<file path="src/rtl/can_bit_stuffer_pkg.sv">
// Shared CAN definitions: stuffing run limit, line levels and stuffer state encoding.
package can_bit_stuffer_pkg;
  localparam int   CAN_STUFF_LIMIT = 5;
  localparam logic CAN_RECESSIVE   = 1'b1;
  localparam logic CAN_DOMINANT    = 1'b0;

  typedef enum logic [1:0] {
    ST_IDLE,
    ST_SEND,
    ST_STUFF
  } stuff_state_e;
endpackage

</file>
<file path="src/rtl/can_bit_stuffer.sv">
// CAN transmit bit stuffer: after STUFF_LIMIT identical line bits in the stuffed
// region, inserts one opposite bit while holding the sequencer via stuff_pending.
module can_bit_stuffer
  import can_bit_stuffer_pkg::*;
#(
  parameter int STUFF_LIMIT = CAN_STUFF_LIMIT,
  parameter int CNT_W       = 7
) (
  input  logic             clk,
  input  logic             rst_n,
  input  logic             baud_tick,
  input  logic             txing,
  input  logic             stuff_en,
  input  logic             tx_bit,
  output logic             can_tx,
  output logic             stuff_pending,
  output logic [CNT_W-1:0] stuff_count
);
  localparam int               RUN_W   = $clog2(STUFF_LIMIT + 1);
  localparam logic [RUN_W-1:0] RUN_MAX = RUN_W'(STUFF_LIMIT);
  localparam logic [CNT_W-1:0] CNT_MAX = '1;

  stuff_state_e     state_q, state_d;
  logic             last_q, last_d;
  logic [RUN_W-1:0] run_q, run_d;
  logic             can_tx_q, can_tx_d;
  logic             pend_q, pend_d;
  logic [CNT_W-1:0] cnt_q, cnt_d;

  always_comb begin
    state_d  = state_q;
    last_d   = last_q;
    run_d    = run_q;
    can_tx_d = can_tx_q;
    pend_d   = pend_q;
    cnt_d    = cnt_q;
    if (baud_tick) begin
      if (!txing) begin
        // Leaving the frame also drops any stuff bit that was still due.
        state_d  = ST_IDLE;
        can_tx_d = CAN_RECESSIVE;
        last_d   = CAN_RECESSIVE;
        run_d    = '0;
        pend_d   = 1'b0;
        cnt_d    = '0;
      end else if (state_q == ST_STUFF) begin
        // tx_bit is ignored here; the stuff bit opens the next run.
        state_d  = ST_SEND;
        can_tx_d = ~last_q;
        last_d   = ~last_q;
        run_d    = RUN_W'(1);
        pend_d   = 1'b0;
        if (cnt_q != CNT_MAX) cnt_d = cnt_q + 1'b1;
      end else begin
        state_d  = ST_SEND;
        can_tx_d = tx_bit;
        last_d   = tx_bit;
        pend_d   = 1'b0;
        if (tx_bit == last_q && run_q != '0)
          run_d = (run_q >= RUN_MAX) ? RUN_MAX : run_q + 1'b1;
        else
          run_d = RUN_W'(1);
        if (stuff_en && run_d == RUN_MAX) begin
          pend_d  = 1'b1;
          state_d = ST_STUFF;
        end
      end
    end
  end

  always_ff @(posedge clk or negedge rst_n) begin
    if (!rst_n) begin
      state_q  <= ST_IDLE;
      last_q   <= CAN_RECESSIVE;
      run_q    <= '0;
      can_tx_q <= CAN_RECESSIVE;
      pend_q   <= 1'b0;
      cnt_q    <= '0;
    end else begin
      state_q  <= state_d;
      last_q   <= last_d;
      run_q    <= run_d;
      can_tx_q <= can_tx_d;
      pend_q   <= pend_d;
      cnt_q    <= cnt_d;
    end
  end

  assign can_tx        = can_tx_q;
  assign stuff_pending = pend_q;
  assign stuff_count   = cnt_q;
endmodule

</file>
<file path="config.mk">
export PLATFORM = ihp-sg13g2
export DESIGN_NAME = can_bit_stuffer
export DESIGN_NICKNAME = d
export VERILOG_FILES = /design/src/rtl/can_bit_stuffer_pkg.sv /design/src/rtl/can_bit_stuffer.sv
export SDC_FILE = /design/constraint.sdc
export NUM_CORES = 1
export LEC_CHECK = 0
export ABC_AREA = 1
export BUFFER_PORTS_ARGS = -buffer_cell sg13g2_buf_1
export CAP_MARGIN = 20
export CORE_MARGIN = 24
export CORE_UTILIZATION = 30
export CTS_CLUSTER_SIZE = 5
export DETAILED_ROUTE_END_ITERATION = 7
export GPL_ROUTABILITY_DRIVEN = 0
export GPL_TIMING_DRIVEN = 0
export PLACE_DENSITY = 0.54
export SLEW_MARGIN = 20
export SYNTH_ARGS = -nofsm -noshare
export SYNTH_HDL_FRONTEND = slang
export SYNTH_SLANG_ARGS = --single-unit
</file>
<file path="constraint.sdc">
create_clock -name clk -period 1.15 [get_ports clk]
set_clock_uncertainty 0.05 [all_clocks]
set_input_delay 0 -clock clk [delete_from_list [all_inputs] [get_ports clk]]
set_output_delay 0 -clock clk [all_outputs]
set_load 0.1 [all_outputs]
</file>
---- After elaboration in Yosys (flattened, before gate mapping) ----
Cells that the tools add are included.
Widths: inputs -> output; s select.
cells by class
  $add $sub $neg .......................... 2
  magnitude comparators ................... 1
  equality and inequality tests ........... 6
  mux-type cells .......................... 18
  bitwise gates (word level) .............. 1
  reductions and logical operators ........ 4
operators with widths
  kind                 number
  $mux 3               7
  $mux 7               3
  $add 7x1->7 const B  1
  $ne 7x7->1 const B   1
  $mux 2               3
  $mux 1               5
  $ne 2x1->1 const B   2
  $add 3x1->3 const B  1
  $eq 3x3->1 const B   1
  $ge 3x3->1 const B   1
  $reduce_and 3->1     1
  $reduce_bool 3->1    1
  $eq 2x2->1 const B   1
  $logic_and 1x1->1    2
  $eq 1x1->1           1
  $not 1->1            1
word-level totals
  flip-flop bits (word level) ............. 14
  bits of input ports ..................... 6
  output and inout port bits .............. 9
  logic and storage cells ................. 37

---- Longest topological paths before layout ----
  word-level depth ........................ 11
  mapped depth ............................ 8
  gate-level depth less buffers ........... 8

---- Worst setup path before layout ----
No wires, ideal clock.
  kind .................................... reg2reg
  from .................................... reg cnt_q[0] (netlist: stuff_count[0])
  to ...................................... reg cnt_q[4] (netlist: stuff_count[4])
  data arrival time ....................... 1.204 ns
  path slack .............................. -0.225 ns
  stages on the path, launching flop included .. 8
  buffers on the path ..................... 0
  clock period less this slack ............ 1.375 ns
  cells stage by stage .................... dfrbpq_1 nand2_2 nor3_2 nand4_1 nand2_2 nand2_2 nand2_1 nand2_1
on the way
  cells in the longest elaborated chain, start to end .. 4
  elaborated cells on any way between the ends .. 7
RTL lines
  element                   RTL line               text
  start: declaration        can_bit_stuffer.sv:28  logic [CNT_W-1:0] cnt_q, cnt_d;
  start signal: assignment  can_bit_stuffer.sv:85  cnt_q <= cnt_d;
  $add 7x1->7               can_bit_stuffer.sv:53  if (cnt_q != CNT_MAX) cnt_d = cnt_q + 1'b1;
  $mux 7                    can_bit_stuffer.sv:53
  $mux 7                    can_bit_stuffer.sv:46  end else if (state_q == ST_STUFF) begin
  $mux 7                    can_bit_stuffer.sv:38  if (!txing) begin
Parallel ways exist; a longest one is shown, timed or not. The select of a mux whose other input is x is not followed.
A chain may end at the register's enable or synchronous reset.

---- Worst setup path after layout ----
  from .................................... reg cnt_q[1] (netlist: stuff_count[1])
  to ...................................... reg cnt_q[6] (netlist: stuff_count[6])
The elaborated chain is that of the path after synthesis.

==> results.yml <==
synthesis:
  syn-num-nets: 96
  yosysWarningCount: 1
  ys_top_cells_by_area: "dfrbpq_1 (50%), nand2_1 (10%), nor2_1 (5.7%), inv_1 (5.2%), a21oi_1 (5.0%)"
  synth_comb_area_leader: "simple AND/OR/NAND/NOR gates"
  ys_seq_elements: 13
  synth_compound_gate_area_share: 0.100
  synth_top_area_frac: 0.504
  synth-xor-area-share: 0
  synth_cell_types: 15
  ys_seq_area_frac: 0.504
  netlist_instances: 90
  yosys.area_share.simple: 0.344
  synth_area_mm2: 0.00126
  yosys-mux-area-fraction: 0
  synth_area_per_cell_um2: 14.1
  yosys.area.top_type: "dfrbpq_1"
worst_setup_path:
  worst-setup-path-type: "reg -> reg"
  cp.arrival_ps: 1070
  crit_start: "stuff_count[1]$_DFFE_PN0P_"
  crit_family: "simple AND/OR/NAND/NOR gates"
  cp_max_fo: 4
  start_kind: "register"
  crit_chain: "nand2_2 -> nor3_2 -> buf_1 -> nand2_1 -> nor2b_1 -> nor2_1 -> nor2_1 -> nand2_2 -> nand2_1"
  path_buf_inv: 1
  slowest_delay_ps: 220
  cp-end-kind: "register"
  cp_slowest_cell: "dfrbpq_2"
  r2r_start: "stuff_count[1]$_DFFE_PN0P_"
  required_ps: 1170
sta:
  post-route-period-util: 0.917
  finalHoldViolations: 0
  drv_fanout: 0
  tightest_slew_ps: 429
  slew_violations: 0
  slew_headroom: 0.829
  fmax_mhz: 949
  min_period_ps: 1050
  finalSetupViolCount: 0
min_path:
  hold_class: "in -> async"
power_and_ir_drop:
  power.density_mw_per_mm2: 601
  ir_worst_vdd_mv: 5.49
  leakagePower_uw: 0.152
  p_sw_uw: 196
  power_frac_seq: 0.703
  power.total_uw: 923
  p_sw_frac: 0.212
  p_int_uw: 727
  clkPwrFrac: 0.167
  combinationalPowerShare: 0.130
global_route:
  grt_pass1_wl_um: 3720
  grt_pass1_vias: 626
  antenna_found_initial: 0
  grt-ovfl-total: 0
  track_usage: 0.0269
  grt_max_degree: 9
route:
  first_pass_iters: 4
  antenna_left: 0
  drc: 0
  drt_iter0_markers: 14
  via_per_inst: 5.40
  routed_wl_um: 2400
  metal2_length_um: 1400
  wl_metal3_um: 981
  vias: 648
  post_drt_wl_per_cell_um: 20.0
  wl_metal4_um: 18
placed_design:
  dpl_cell_area_mm2: 0.00139
  placed_cells: 106
  portBuffers: 14
  hpwlAfterDp_um: 1830
clocking:
  path_clk_slew_ps: 80
  clock-root-buffer: "buf_2"
  clock_latency_ps: 180
  cts_buffer_depth: 2
  cts.sinks: 13
  cts_tree: "done"
  numCtsBuffers: 3
  htreeDepth: 1
layout:
  design_area_mm2: 0.00154
  finalNetCount: 127
  area_growth_pct: 21.5
  stdcell_count: 120
  antenna_cells: 0
  final_layout_size_suffix_gt1_frac: 0.133
  num-fill-cells: 267
flow_run:
  maxCapViolations: 0
floorplan:
  die_width_um: 113
  num_rows: 16
  initial_core_util: 0.323
  dieArea_mm2: 0.0128
  taps: 0
  dieHeight_um: 113
  core_mm2: 0.00392
  ios: 15
run_status:
  status: "completed"
==> power by group through the flow <==
stage | logic, uW | registers [uW] | clock network (uW)
finish | 120 | 649 | 154
global route | 131 | 649 | 174
CTS | 121 | 649 | 160
detailed placement | 111 | 665 | 0
global placement | 110 | 663 | 0
floorplan | 48.1 | 696 | 0
==> cell usage in the layout, fill, tap and decap left out, drive strengths merged <==
master / n
buf: 25
nand2: 22
inv: 13
dfrbpq: 13
nor2: 10
nand3: 7
o21ai: 7
a21oi: 7
nor3: 7
dlygate4sd3: 4
nand4: 1
nand3b: 1
nor2b: 1
nand2b: 1
and3: 1
==> repair_timing <==
action                                  CTS  global route
pin swaps                                 1             2
setup buffers                             3             3
endpoints found under the setup margin    7             7
gates resized for setup                   0             1
hold endpoints to repair                  3             0
hold buffers                              4             0
==> routing by layer <==
metal,share of wire,global-route usage,vias up
Metal1,-,-,364
Metal2,0.58,0.0710,282
Metal3,0.41,0.0403,2
Metal4,0.0075,0,0
Metal5,0,0,-
==> stage by stage <==
stage | hold slack [ps] | setup TNS (ps) | worst slack [ps] | utilization
floorplan | 23.8 | -260 | -39.3 | -
global placement | 150 | -151 | -32.4 | 0.352
detailed placement | 151 | -171 | -31.0 | 0.356
CTS | 130 | 0 | 55.7 | 0.386
global route | 145 | -7.00 | -4.85 | 0.392
finish | 121 | 0 | 96.0 | 0.392
==> kinds of logic (layout without fill, tap and decap cells) <==
logic type | count (synthesis) | in the layout
AND/OR/NAND/NOR | 51 | 51
buffers and inverters | 12 | 42
AO/OA/AOI/OAI | 14 | 14
flip-flops | 13 | 13
==> area by class of cell <==
type | instances | area (um^2) | share of cell area
Inverter | 12 | 67.1 | 0.0437
Clock inverter | 1 | 5.44 | 0.00354
Multi-Input combinational cell | 65 | 562 | 0.366
Sequential cell | 13 | 650 | 0.423
Clock buffer | 3 | 27.2 | 0.0177
Timing Repair Buffer | 26 | 225 | 0.146
==> cells in the mapped netlist, drive strengths merged <==
library cell  instances
inv                  12
nand2                22
nor2b                 1
and3                  1
nand3b                1
nor3                  7
dfrbpq               13
nand2b                1
nand3                 7
o21ai                 7
nor2                 10
nand4                 1
a21oi                 7
==> registers in the layout (all words and copies together), names as in the netlist <==
name	cells
stuff_count	7
can_tx	1
run_q	3
state_q	2
==> path summary, 6_finish.rpt <==
kind / cells past startpoint / slack, ps / endpoint
min in group clk: 2 / 260 / state_q[0]$_DFFE_PN0P_
max in group asynchronous: 2 / 820 / run_q[2]$_DFFE_PN0P_
worst min register to register: 2 / 260 / state_q[0]$_DFFE_PN0P_
worst min-delay path: 2 / 120 / stuff_count[2]$_DFFE_PN0P_
worst max-delay path: 9 / 100 / stuff_count[6]$_DFFE_PN0P_
worst max register to register: 9 / 100 / stuff_count[6]$_DFFE_PN0P_
Power figures use the tool's default switching activity.
